==> config.mk <==
export PLATFORM = asap7
export DESIGN_NAME = seq_multiplier
export DESIGN_NICKNAME = d
export VERILOG_FILES = /design/src/rtl/seq_multiplier.sv
export SDC_FILE = /design/constraint.sdc
export NUM_CORES = 1
export LEC_CHECK = 0
export CAP_MARGIN = 20
export CORE_AREA = 1 1 36.1 39.8
export CORNER = WC
export DETAILED_ROUTE_END_ITERATION = 6
export DIE_AREA = 0 0 37.1 40.8
export DONT_BUFFER_PORTS = 1
export PLACE_DENSITY_LB_ADDON = 0.08
export SYNTH_ARGS = -nofsm -noshare
export SYNTH_HDL_FRONTEND = slang
export SYNTH_SLANG_ARGS = --single-unit
==> constraint.sdc <==
# times in ps, capacitances in fF
create_clock -name sys_clk -period 1385 [get_ports sys_clk]
set_input_delay 277 -clock sys_clk [delete_from_list [all_inputs] [get_ports sys_clk]]
set_output_delay 277 -clock sys_clk [all_outputs]
set_load 3 [all_outputs]
==> src/rtl/seq_multiplier.sv <==
// Iterative shift-add 32x32->64 multiplier (signed/unsigned) with fixed latency of WIDTH/BITS_PER_CYCLE+1 edges after the request.
// Requester holds enable until done; dropping enable in CALC aborts. Optional early exit: define MUL_EARLY_EXIT_EN.
module seq_multiplier #(
    parameter int WIDTH          = 32,
    parameter int BITS_PER_CYCLE = 1
) (
    input  logic                 sys_clk,
    input  logic                 rst_n,
    input  logic                 enable,
    input  logic                 is_unsign,
    input  logic [WIDTH-1:0]     a,
    input  logic [WIDTH-1:0]     b,
    output logic [2*WIDTH-1:0]   result,
    output logic                 done
);

    localparam int ITER = WIDTH / BITS_PER_CYCLE;
    localparam int CW   = $clog2(ITER + 1);
    localparam logic [WIDTH-1:0]   ONE_W  = 1;
    localparam logic [2*WIDTH-1:0] ONE_2W = 1;
    localparam logic [CW-1:0]      ONE_C  = 1;
    localparam logic [CW-1:0]      ITER_C = ITER[CW-1:0];

    typedef enum logic [1:0] {IDLE, CALC, DONE} state_t;

    state_t               state, state_nxt;
    logic [2*WIDTH-1:0]   acc;
    logic [2*WIDTH-1:0]   mcand;
    logic [WIDTH-1:0]     mreg;
    logic [CW-1:0]        cnt;
    logic                 neg;

    logic [WIDTH-1:0]     mag_a, mag_b;
    logic [2*WIDTH-1:0]   pp;
    logic [2*WIDTH-1:0]   final_val;
    logic                 calc_done;

    // The most negative operand negates to itself, which is its correct unsigned magnitude.
    always_comb begin
        mag_a = (!is_unsign && a[WIDTH-1]) ? (~a + ONE_W) : a;
        mag_b = (!is_unsign && b[WIDTH-1]) ? (~b + ONE_W) : b;
    end

    always_comb begin
        pp = '0;
        for (int i = 0; i < BITS_PER_CYCLE; i++) begin
            if (mreg[i]) pp = pp + (mcand << i);
        end
    end

    // The multiplicand shifts left instead of the accumulator shifting right,
    // so acc is already aligned whenever the remaining multiplier bits are zero.
`ifdef MUL_EARLY_EXIT_EN
    assign calc_done = (cnt == '0) || (mreg == '0);
`else
    assign calc_done = (cnt == '0);
`endif

    assign final_val = neg ? (~acc + ONE_2W) : acc;

    always_ff @(posedge sys_clk or negedge rst_n) begin
        if (!rst_n) state <= IDLE;
        else        state <= state_nxt;
    end

    always_comb begin
        state_nxt = state;
        case (state)
            IDLE: if (enable) state_nxt = CALC;
            CALC: begin
                if (!enable)        state_nxt = IDLE;
                else if (calc_done) state_nxt = DONE;
            end
            DONE:    state_nxt = IDLE;
            default: state_nxt = IDLE;
        endcase
    end

    always_ff @(posedge sys_clk or negedge rst_n) begin
        if (!rst_n) begin
            acc    <= '0;
            mcand  <= '0;
            mreg   <= '0;
            cnt    <= '0;
            neg    <= 1'b0;
            result <= '0;
            done   <= 1'b0;
        end else begin
            done <= 1'b0;
            case (state)
                IDLE: begin
                    if (enable) begin
                        mcand <= {{WIDTH{1'b0}}, mag_a};
                        mreg  <= mag_b;
                        neg   <= ~is_unsign & (a[WIDTH-1] ^ b[WIDTH-1]);
                        acc   <= '0;
                        cnt   <= ITER_C;
                    end
                end
                CALC: begin
                    if (enable) begin
                        if (calc_done) begin
                            result <= final_val;
                            done   <= 1'b1;
                        end else begin
                            acc   <= acc + pp;
                            mcand <= mcand << BITS_PER_CYCLE;
                            mreg  <= mreg >> BITS_PER_CYCLE;
                            cnt   <= cnt - ONE_C;
                        end
                    end
                end
                default: ;
            endcase
        end
    end

endmodule

==> summary by stage, run 1 <==
Outcome
The run finished with clean final reports.

Detailed routing
After detailed routing, the average wire length per cell comes to 3.31 um. The detailed router placed 25,133 vias in this run. The final layout contains routed wiring with a total length of 10.2 mm.

The number of detailed-route iterations in the first pass is 4. In this run the remaining antenna-violating nets after routing total 0. The post-detailed-route via-to-cell ratio is 8.14. The number of design rule violations left after detail routing is 0. The count of routing violations after the opening detailed-route iteration is 656.

Global routing
The number of global-route vias before repair is 22,375. The first global-routing pass estimated 14.7 mm of wire. The largest net degree at the start of global routing is 74. The aggregate global routing overflow is 0.

The overall global routing resource usage is 0.0786.

Worst setup path
The worst setup path is captured at a register. The path depth of the worst reg2reg path is 11. The worst setup path category is reg2reg. The required arrival time at the worst endpoint is 1486 ps. The kind of start point of the critical path is a register. The register-to-register path setup slack is 482 ps. In this run the critical register-to-register path is launched from mreg[0]$_DFFE_PN0P_. The largest driver fanout on the critical path is 64. The data arrival time of the critical path is 1004 ps. The endpoint identified for the worst register-to-register timing path is acc[57]$_DFFE_PN0P_.

Logic synthesis
The yosys synthesis warning count is 1. In this run the mean area of a mapped cell was 0.125 um^2. In the post-synthesis netlist, the biggest area contributors are DFFASRHQNx1, XNOR2x2, AO21x1, BUFx2, XOR2x2. The share of the synthesized area in the top cell type is 0.265.

Summing every instance area after synthesis gives 335 um^2. The synthesized design contains 234 register bits. The primary flip-flop cell chosen by synthesis mapping is DFFASRHQNx1.

Counting flops with an async set or reset pin after synthesis yields a share of 1.00. The most area-hungry cell type in the Yosys netlist is DFFASRHQNx1. The sequential share of the synthesized area is 0.265.

The count of distinct cell types in the synthesized netlist is 45. The post-synthesis instance total is 2,674.

Finish
The filler cells instantiated in the layout total 6,196. 0 antenna diodes ended up in the layout. The final layout contains 2,786 nets. The area added between synthesis and finish is 4.18%. In the final layout, the multi-input gates occupy 220 um^2. Summing all flip-flop and latch instances after layout gives 88.7 um^2. The share of cells above drive strength 1 is 0.325.

Timing
The final worst hold slack is 82.6 ps. The post-layout minimum cycle time is 903 ps. The final count of negative-setup-slack endpoints is 0. Setup repair after global routing left no endpoint under its margin. Based on the critical path, the design can be clocked at up to 1110 MHz. In the finished design, the share of the clock period the worst path needs comes to 0.652.

In the final timing run, aggregate negative setup slack is 0 ps. Across the routed clock network, the largest skew measured is around 14 ps. The final hold violation count is 0. Measured against its own limit, the worst slew margin works out to 0.137. At the pin with the least slew margin, the transition time is 276 ps. The final number of max-transition violations came to 0.

Power and ir drop
The analysis attributes to net switching a power of 0.000452 W. Of the total power, the share spent switching nets is 0.426. The share of total power dissipated in the clock network is 0.139. The worst supply voltage drop on vdd is ~1.0 mV. The power density of the placed cells is 3040 nW/um^2. Summed over all cells, the static leakage comes to between 3000 and 4000 nW.

The completed layout was analyzed and its total power is 0.00106 W. The share of total power in combinational logic is 0.579. Of the total power, registers draw 0.282. The internal power is between 0.0006 and 0.0007 W.

Clock network
The clock tree root buffer cell is BUFx8. The number of hold buffers added after CTS was 0. Clock tree synthesis found a total of 234 sinks. The deepest clock path buffer count is 3. The clock reaches the later pin of the worst-skew pair after 132 ps. The clock edge transition at the registers on the reported setup and hold paths is 23 ps.

After clock tree synthesis, the setup repair step added 0 buffers. TritonCTS built the clock tree. In this run the number of H-tree levels came out at 1. The CTS buffer count is 18. Gates resized during post-CTS repair numbered 0.

Hold path
Counting instances, the worst hold path has a depth of 1. The end of the worst hold path is mreg[21]$_DFFE_PN0P_. The worst hold path begins at mreg[21]$_DFFE_PN0P_. The worst hold path class is reg2reg.

Place
In this run the tool buffered the top-level ports with 0 buffer cells. At the end of routability-driven placement, the weighted congestion stood at 0.570. The HPWL after detailed placement is 7.67 mm.

Floorplanning
The placeable core region is 1350 um^2. The floorplan step set the die width to 37.1 um. The cell row count is 143.

The total I/O pin count is 133. The floorplan step defined a die boundary enclosing 1510 um^2. The initial core utilization is 0.248. The die height is 40.8 um.

Run
The tool flagged a number of max-cap violations equal to 0.
-- synthesized netlist by cell type (all sizes together), types with 5 or more instances --
cell type and n:
AO22 52, OR3 113, AOI21 40, AOI211 13, AOI221 12, AO32 50, OR4 56, AND5 16
XNOR2 178, NAND2 115, OA21 135, OA211 71, AO221 25, NOR3 9, NAND3 18, OA22 12
INV 225, NOR2 92, OR2 96, AO211 6, AND3 94, MAJ 33, BUF 234, OA31 9
DFFASRHQN 234, XOR2 101, OAI21 83, AND4 50, AO31 5, OR5 10, AO21 295, AND2 172
OAI22 9
-- per-layer routing --
metal / wire length, um / part of all wire / GRT usage / vias up
M7: 0 / 0 / 0 / -
M6: 0 / 0 / 0 / 0
M5: 129 / 0.013 / 0.00795 / 0
M4: 595 / 0.058 / 0.0172 / 87
M3: 5140 / 0.50 / 0.167 / 963
M2: 4370 / 0.43 / 0.187 / 14905
M1: - / - / - / 9178
-- metrics by stage --
| step | setup slack [ps] | std cells | util | cell area (um^2) |
|---|---|---|---|---|
| final | 482 | 3088 | 0.258 | 349 |
| after global routing | 447 | 3088 | 0.258 | 349 |
| after CTS | 489 | 3088 | 0.258 | 349 |
| after detailed placement | 444 | 3056 | 0.253 | 342 |
| after global placement | 443 | 3056 | 0.253 | 342 |
| after floorplan | 466 | 2907 | - | 346 |
-- how the worst max path moves through the flow --
stage,start,end,slack [ps]
global placement,a[3],mcand[31]$_DFFE_PN0P_,443
finish,mreg[0]$_DFFE_PN0P_,acc[57]$_DFFE_PN0P_,482
global route,mreg[0]$_DFFE_PN0P_,acc[58]$_DFFE_PN0P_,447
floorplan,b[4],mreg[25]$_DFFE_PN0P_,466
CTS,mreg[0]$_DFFE_PN0P_,acc[57]$_DFFE_PN0P_,489
detailed placement,a[3],mcand[31]$_DFFE_PN0P_,444
-- worst max-delay path, cell delays in order, from the launching register on --
cell	delay, ps
DFFASRHQNx1	151
BUFx6f	81
NOR2x1	71
XNOR2x2	59
AO32x1	72
AND4x1	84
AND3x1	63
AND4x1	54
AOI221x1	34
OA211x2	75
NOR3x1	25
AO211x2	46
-- cell type report --
class / count / area share
multi-input cells: 1980 / 0.629
flip-flops and latches: 234 / 0.254
well taps: 358 / 0.0299
tie cells: 234 / 0.0293
inverters: 225 / 0.0284
clock buffers: 26 / 0.0193
repair buffers: 25 / 0.00826
clock inverters: 6 / 0.00238
-- registers in the layout, indices dropped and copies added (netlist names) --
name and flops:
done 1, state 2, mcand 64, result 64, mreg 32, cnt 6, neg 1, acc 64
-- logic make-up (layout without fill, tap and decap cells) --
logic type,Yosys count,in the layout,share of synthesized area
simple gates,841,841,0.232
other cells,1,234,0.000130
flops,234,234,0.265
buf+inv,459,282,0.0805
xor+xnor,279,279,0.134
compound gates,827,827,0.276
fa+ha+maj,33,33,0.0129
-- placed cells by master, fill, tap and decap left out, types with 7 or more instances in the layout --
cell type,count
AND2x2,172
AND3x1,94
AND4x1,50
AND5x1,16
AO21x1,293
AO221x1,25
AO22x1,52
AO32x1,50
AOI211x1,13
AOI21x1,40
AOI221x1,12
BUFx16f,16
BUFx2,8
BUFx3,7
BUFx5,7
DFFASRHQNx1,234
INVx1,222
MAJx2,33
NAND2x1,115
NAND3x1,18
NOR2x1,92
NOR3x1,9
OA211x2,71
OA21x2,135
OA22x2,12
OA31x2,9
OAI21x1,83
OAI22x1,9
OR2x2,96
OR3x1,113
OR4x1,55
OR5x1,8
TIEHIx1,234
XNOR2x2,177
XOR2x2,99
-- power by group through the flow --
stage	registers [W]	clock network, W	logic, W
floorplan	0.000241	0	0.000603
global placement	0.000303	0	0.000621
detailed placement	0.000303	0	0.000622
CTS	0.000300	0.000153	0.000623
global route	0.000307	0.000159	0.000651
finish	0.000300	0.000148	0.000616
Note: power is estimated with default switching activity, not from simulation.
==> run 2, diff against run 1 <==
clock period = 920 ps   (was 1385 ps; I/O delays follow)
==> summary by stage, run 2 (synthesized netlist as in run 1, its figures left out) <==
Outcome
Result of the run: complete, no violations (unchanged).

Clock network
The source-to-sink clock delay at the later pin of the worst-skew pair came to 133 ps (was 132 ps). The number of sinks on the clock net is 234 (unchanged). The number of cells upsized or downsized after cts is 0 (unchanged).

The clock tree root buffer cell was BUFx8 (unchanged). The deepest clock path buffer count is 3 (unchanged). The clock tree from TritonCTS is built (unchanged). The CTS buffer count is 18 (unchanged).

The quantity of hold-fixing buffers added after cts was 0 (unchanged). The number of H-tree levels was 1 (unchanged). The clock edge transition at the registers on the reported setup and hold paths was 25 ps (was 23 ps).

The post-CTS setup-driven buffer insertion count is 0 (unchanged).

Timing
The post-layout minimum cycle time is 815 ps (was 903 ps). The highest clock rate came to 1230 MHz (was 1110 MHz). The part of the cycle the worst path needs is 0.885 (was 0.652). The sum of negative setup slack came to 0 ps (unchanged).

The transition at the pin with the smallest max-transition slack is 257 ps (was 276 ps). The final hold violation count is 0 (unchanged). The final number of max-transition violations is 0 (unchanged). The final count of negative-setup-slack endpoints is 0 (unchanged). The clock skew came to 12.2 ps (was 13.6 ps). Unrepaired setup endpoints after global routing: no (unchanged). The relative max-transition margin came to 0.196 (was 0.137).

Detailed routing
The count of routing violations after the opening detailed-route iteration is 632 (was 656). The detailed-route wire length is 10.5 mm (was 10.2 mm). The number of design rule violations left after detail routing is 0 (unchanged).

The count of antenna-violating nets left after detailed routing is 0 (unchanged). The post-detailed-route via-to-cell ratio is 8.15 (was 8.14). The number of detailed-route iterations in the first pass came to 4 (unchanged). The total number of vias is 25,495 (was 25,133).

The routed length per instance is 3.37 um (was 3.31 um).

Worst setup path
The kind of start point of the critical path is a register (unchanged). Cell Chain, Critical Path: AND5x1, AND5x1, BUFx2, AND5x1, AND3x1, OA21x2, OA21x2, AND2x2, OA21x2, XNOR2x2, OA21x2 (was BUFx6f, NOR2x1, XNOR2x2, AO32x1, AND4x1, AND3x1, AND4x1, AOI221x1, OA211x2, NOR3x1, AO211x2). The data arrival time of the critical path is 930 ps (was 1004 ps). The cell repeated most along the worst path is OA21x2 (was AND4x1). The category of the worst setup path capture point was a register (unchanged). The required arrival time at the worst endpoint is 1036 ps (was 1486 ps). The kind of cell adding the most delay to the critical path is simple AND/OR/NAND/NOR gates (unchanged). The critical path buffer and inverter count is 1 (unchanged). The slowest cell on the critical path is DFFASRHQNx1 (unchanged). The maximum cell stage delay along the critical path is 131 ps (was 151 ps). The worst setup path category is reg2reg (unchanged). The largest driver fanout on the critical path is 9 (was 64).

Finish
The share of cells above drive strength 1 is 0.335 (was 0.325). The area added between synthesis and finish is 5.02% (was 4.18%). Most used cells in the layout excluding fill and tap cells: AO21x1, DFFASRHQNx1, TIEHIx1 (unchanged).

The number of antenna cells inserted is 0 (unchanged). The number of nets at the end of the flow came to 2,828 (was 2,786). The final cell count without fillers came to 3,130 (was 3,088).

Registers with the most flip-flops: acc (64), mcand (64), result (64) (unchanged). The leading cell type in the layout, fill and taps excluded is AO21x1 (unchanged).

Global routing
The largest net degree at the start of global routing was 88 (was 74). The overall global routing resource usage is 0.0808 (was 0.0786). The number of global-route vias before repair came to 22,561 (was 22,375). The global-route wire length before repair is 15.0 mm (was 14.7 mm). The aggregate global routing overflow was 0 (unchanged).

Place
The placed cell count is 3,098 (was 3,056). The routability-driven placement congestion ratio was 0.580 (was 0.570). The port buffer count was 0 (unchanged).

The HPWL after detailed placement is 8.00 mm (was 7.67 mm).

Power and ir drop
The power density of the placed cells is 4580 nW/um^2 (was 3040 nW/um^2). The leakage power summed over all cells came to 3920 nW (was 3870 nW). The worst supply voltage drop on vdd came to 1.48 mV (was 1.03 mV).

Run
The number of maximum-capacitance violations is 0 (unchanged).

Floorplanning
The initial core utilization came to 0.248 (unchanged). The cell row count is 143 (unchanged). The floorplan die area is 1510 um^2 (unchanged). The die height is 40.8 um (unchanged). The overall die width is 37.1 um (unchanged).

The placeable core region came to 1350 um^2 (unchanged). The total I/O pin count was 133 (unchanged).

Hold path
The worst hold path class was in2async (was reg2reg).
## run 2: cell type report
cell class              instances  area, um^2
inverters                     225        9.93
tie cells                     234        10.2
multi-input cells            1980         220
well taps                     358        10.4
repair buffers                 67        6.17
clock buffers                  27        6.71
flip-flops and latches        234        88.7
fillers                      6258        1000
clock inverters                 5       0.394
## run 2: final timing paths
path                                            from                      to  slack [ps]  cells past startpoint
worst max register to register    acc[1]$_DFFE_PN0P_  result[63]$_DFFE_PN0P_         105                     11
worst min-delay path                           rst_n     acc[51]$_DFFE_PN0P_          48                      1
worst max-delay path              acc[1]$_DFFE_PN0P_  result[63]$_DFFE_PN0P_         105                     11
worst min register to register  mreg[21]$_DFFE_PN0P_    mreg[21]$_DFFE_PN0P_          83                      1
min in group sys_clk                            a[0]    mcand[0]$_DFFE_PN0P_          60                      1
max in group asynchronous                      rst_n   mcand[12]$_DFFE_PN0P_         693                      2
## run 2: per-stage QoR
stage / hold slack [ps] / cell area [um^2] / power (W) / setup slack (ps) / utilization
2_1_floorplan: 77.8 / 346 / 0.00127 / 94.2 / -
3_3_place_gp: 81.9 / 345 / 0.00141 / 84.9 / 0.255
3_5_place_dp: 82.3 / 345 / 0.00141 / 81.3 / 0.255
4_1_cts: 35.4 / 352 / 0.00163 / 108 / 0.260
5_1_grt: 34.9 / 352 / 0.00169 / 82.2 / 0.260
6_report: 47.5 / 352 / 0.00161 / 105 / 0.260
## run 2: report_power, final
part	switching, W	internal [W]	total (W)
registers	0.000121	0.000316	0.000438
clock network	0.0000976	0.000120	0.000218
logic	0.000470	0.000485	0.000958
## run 2: worst register-to-register path, stage by stage (launching register included)
cell and delay (ps):
DFFASRHQNx1 131, AND5x1 94, AND5x1 89, BUFx2 64, AND5x1 103, AND3x1 60
OA21x2 44, OA21x2 47, AND2x2 41, OA21x2 37, XNOR2x2 56, OA21x2 38
## run 2: routing by layer
layer | global-route usage | up-vias | wire length [um]
M1 | - | 9262 | -
M2 | 0.194 | 15028 | 4490
M3 | 0.171 | 1098 | 5270
M4 | 0.0162 | 107 | 626
M5 | 0.00934 | 0 | 156
M6 | 0 | 0 | 0
M7 | 0 | - | 0
==> run 3, diff against run 2 <==
CORE_AREA = 3 3 38.1 41.8   (was 1 1 36.1 39.8)
CTS_CLUSTER_SIZE = 20   (was not set)
DIE_AREA = 0 0 41.1 44.8   (was 0 0 37.1 40.8)
==> summary by stage, run 3 (synthesized netlist as in run 1, its figures left out) <==
Detailed routing
The routed length per instance is 3.47 um (was 3.37 um). The amount of wire on M3 after detailed routing is 5.41 mm (was 5.27 mm). The count of routing violations after the opening detailed-route iteration is 537 (was 632). The count of antenna-violating nets left after detailed routing is 0 (unchanged). The highest metal layer with signal wires is M5 (unchanged). The number of design rule violations left after detail routing is 0 (unchanged). The total number of vias is 25,784 (was 25,495). The detailed-routed wire length on M4 is 778 um (was 626 um).

The detailed-route wire length was 10.9 mm (was 10.5 mm). The post-detailed-route via-to-cell ratio is 8.21 (was 8.15). The number of detailed-route iterations in the first pass came to 4 (unchanged). The routed length on M2 came to 4.55 mm (was 4.49 mm).

Finish
The count of filler cells inserted in the layout is 6,281 (was 6,258). The leading cell type in the layout, fill and taps excluded is AO21x1 (unchanged). The utilization of the core after routing is 0.263 (was 0.260). The area added between synthesis and finish is 5.56% (was 5.02%). The share of cells above drive strength 1 is 0.337 (was 0.335). The number of antenna cells inserted is 0 (unchanged).

The number of nets at the end of the flow was 2,838 (was 2,828). Registers with the most flip-flops: acc (64), mcand (64), result (64) (unchanged). Most used cells in the layout excluding fill and tap cells: AO21x1, DFFASRHQNx1, TIEHIx1 (unchanged).

Outcome
Result of the run: complete, no violations (unchanged).

Place
The routability-driven placement congestion ratio came to 0.579 (was 0.580). The port buffer count is 0 (unchanged). The HPWL after detailed placement is 8.39 mm (was 8.00 mm).

Timing
The post-layout minimum cycle time is 821 ps (was 815 ps). Unrepaired setup endpoints after global routing: no (unchanged). The final number of max-transition violations was 0 (unchanged). The clock skew is 14.8 ps (was 12.2 ps). The final hold violation count is 0 (unchanged). The sum of negative setup slack was 0 ps (unchanged).

The highest clock rate is 1220 MHz (was 1230 MHz). The part of the cycle the worst path needs was 0.892 (was 0.885). The transition at the pin with the smallest max-transition slack came to 284 ps (was 257 ps). The final count of negative-setup-slack endpoints was 0 (unchanged). The relative max-transition margin was 0.113 (was 0.196).

Clock network
The number of cells upsized or downsized after cts came to 0 (unchanged). The source-to-sink clock delay at the later pin of the worst-skew pair was 137 ps (was 133 ps). The CTS buffer count is 19 (was 18). The clock tree from TritonCTS is built (unchanged).

The clock edge transition at the registers on the reported setup and hold paths is 22 ps (was 25 ps). The deepest clock path buffer count is 3 (unchanged). The number of sinks on the clock net is 234 (unchanged).

The quantity of hold-fixing buffers added after cts is 0 (unchanged). The number of H-tree levels was 1 (unchanged). The post-CTS setup-driven buffer insertion count is 0 (unchanged). The clock tree root buffer cell was BUFx8 (unchanged).

Power and ir drop
The fraction of power consumed by the clock network is 0.141 (was 0.135). The internal power was 0.000932 W (was 0.000921 W). The part of the total power dissipated in sequential elements is 0.267 (was 0.271).

The worst supply voltage drop on vdd is 1.47 mV (was 1.48 mV). The switching power is 0.000697 W (was 0.000689 W). The switching share of power is 0.427 (about the same).

The share of total power in combinational logic came to 0.592 (was 0.594). The power density of the placed cells is 4610 nW/um^2 (was 4580 nW/um^2). The leakage power summed over all cells is 3950 nW (was 3920 nW).

Global routing
The aggregate global routing overflow came to 0 (unchanged). The global-route wire length before repair is 15.4 mm (was 15.0 mm). The number of global-route vias before repair is 22,547 (was 22,561). The overall global routing resource usage is 0.0678 (was 0.0808). The largest net degree at the start of global routing came to 89 (was 88).

Worst setup path
The category of the worst setup path capture point was a register (unchanged). The largest driver fanout on the critical path is 9 (unchanged). The startpoint of the worst-slack reg-to-reg timing path is acc[4]$_DFFE_PN0P_ (was acc[1]$_DFFE_PN0P_). The kind of start point of the critical path is a register (unchanged). The required arrival time at the worst endpoint came to 1037 ps (was 1036 ps).

The register-to-register path setup slack came to 99 ps (was 105 ps). The data arrival time of the critical path was 938 ps (was 930 ps). The endpoint of the most critical register-to-register path was result[63]$_DFFE_PN0P_ (unchanged). The path depth of the worst reg2reg path is 11 (unchanged).

The worst setup path category was reg2reg (unchanged).

Floorplanning
The initial core utilization is 0.250 (was 0.248). The overall die width was 41.1 um (was 37.1 um). The placeable core region is 1340 um^2 (was 1350 um^2).

The cell row count was 142 (was 143). The die height is 44.8 um (was 40.8 um). The total I/O pin count is 133 (unchanged). The floorplan die area was 1840 um^2 (was 1510 um^2).

Hold path
The worst hold path class is in2async (unchanged).

Run
The number of maximum-capacitance violations is 0 (unchanged).
-- run 3: changes by cell type in the layout (fill, tap and decap cells not counted) --
cell / before / now
INVx5: 1 / 0
INVx8: 0 / 1
BUFx8: 5 / 7
INVx3: 5 / 3
INVx6: 0 / 1
BUFx5: 11 / 9
BUFx3: 5 / 3
INVx4: 1 / 2
BUFx2: 49 / 55
CKINVDCx5p33: 0 / 2
BUFx6f: 5 / 10
-- run 3: how the worst max path moves through the flow --
stage	startpoint	to	slack, ps
2_1_floorplan	b[4]	mreg[25]$_DFFE_PN0P_	94
3_3_place_gp	a[3]	mcand[31]$_DFFE_PN0P_	73
3_5_place_dp	a[3]	mcand[31]$_DFFE_PN0P_	71
4_1_cts	acc[4]$_DFFE_PN0P_	result[63]$_DFFE_PN0P_	87
5_1_grt	acc[4]$_DFFE_PN0P_	result[63]$_DFFE_PN0P_	62
6_report	acc[4]$_DFFE_PN0P_	result[63]$_DFFE_PN0P_	99
-- run 3: metal layers --
metal / up-vias / global-route usage
M3: 1136 / 0.143
M6: 0 / 0
M4: 137 / 0.0199
M5: 0 / 0.00777
M2: 15227 / 0.156
M7: - / 0
M1: 9284 / -
-- run 3: area by class of cell --
type,instances,area [um^2],share of cell area
clock inverters,7,1.14,0.00321
tie cells,234,10.2,0.0289
clock buffers,27,6.91,0.0195
multi-input cells,1980,220,0.620
repair buffers,76,7.07,0.0200
inverters,225,9.93,0.0281
flip-flops and latches,234,88.7,0.251
well taps,356,10.4,0.0293
-- run 3: worst max-delay path, stage by stage, from the launching register on --
cell	delay, ps
DFFASRHQNx1	124
AND5x1	95
AND5x1	85
BUFx2	58
AND5x1	96
AND3x1	54
OA21x2	44
OA21x2	50
AND2x2	42
OA21x2	37
XNOR2x2	64
OA21x2	41
-- run 3: power groups by stage --
stage	logic, W	registers, W	clock network [W]
after global routing	0.00102	0.000447	0.000246
after global placement	0.000976	0.000441	0
final	0.000966	0.000437	0.000230
after detailed placement	0.000978	0.000441	0
after CTS	0.000980	0.000438	0.000237
after floorplan	0.000906	0.000362	0
-- run 3: through the flow --
step	instances	hold slack, ps	total power, W	setup WS (ps)	cell area, um^2
3_3_place_gp	3105	81.4	0.00142	73.2	346
3_5_place_dp	3105	81.6	0.00142	71.4	346
5_1_grt	3139	30.1	0.00172	62.2	354
4_1_cts	3139	31.1	0.00166	86.9	354
2_1_floorplan	2907	77.8	0.00127	94.2	346
6_report	3139	46.6	0.00163	99.5	354
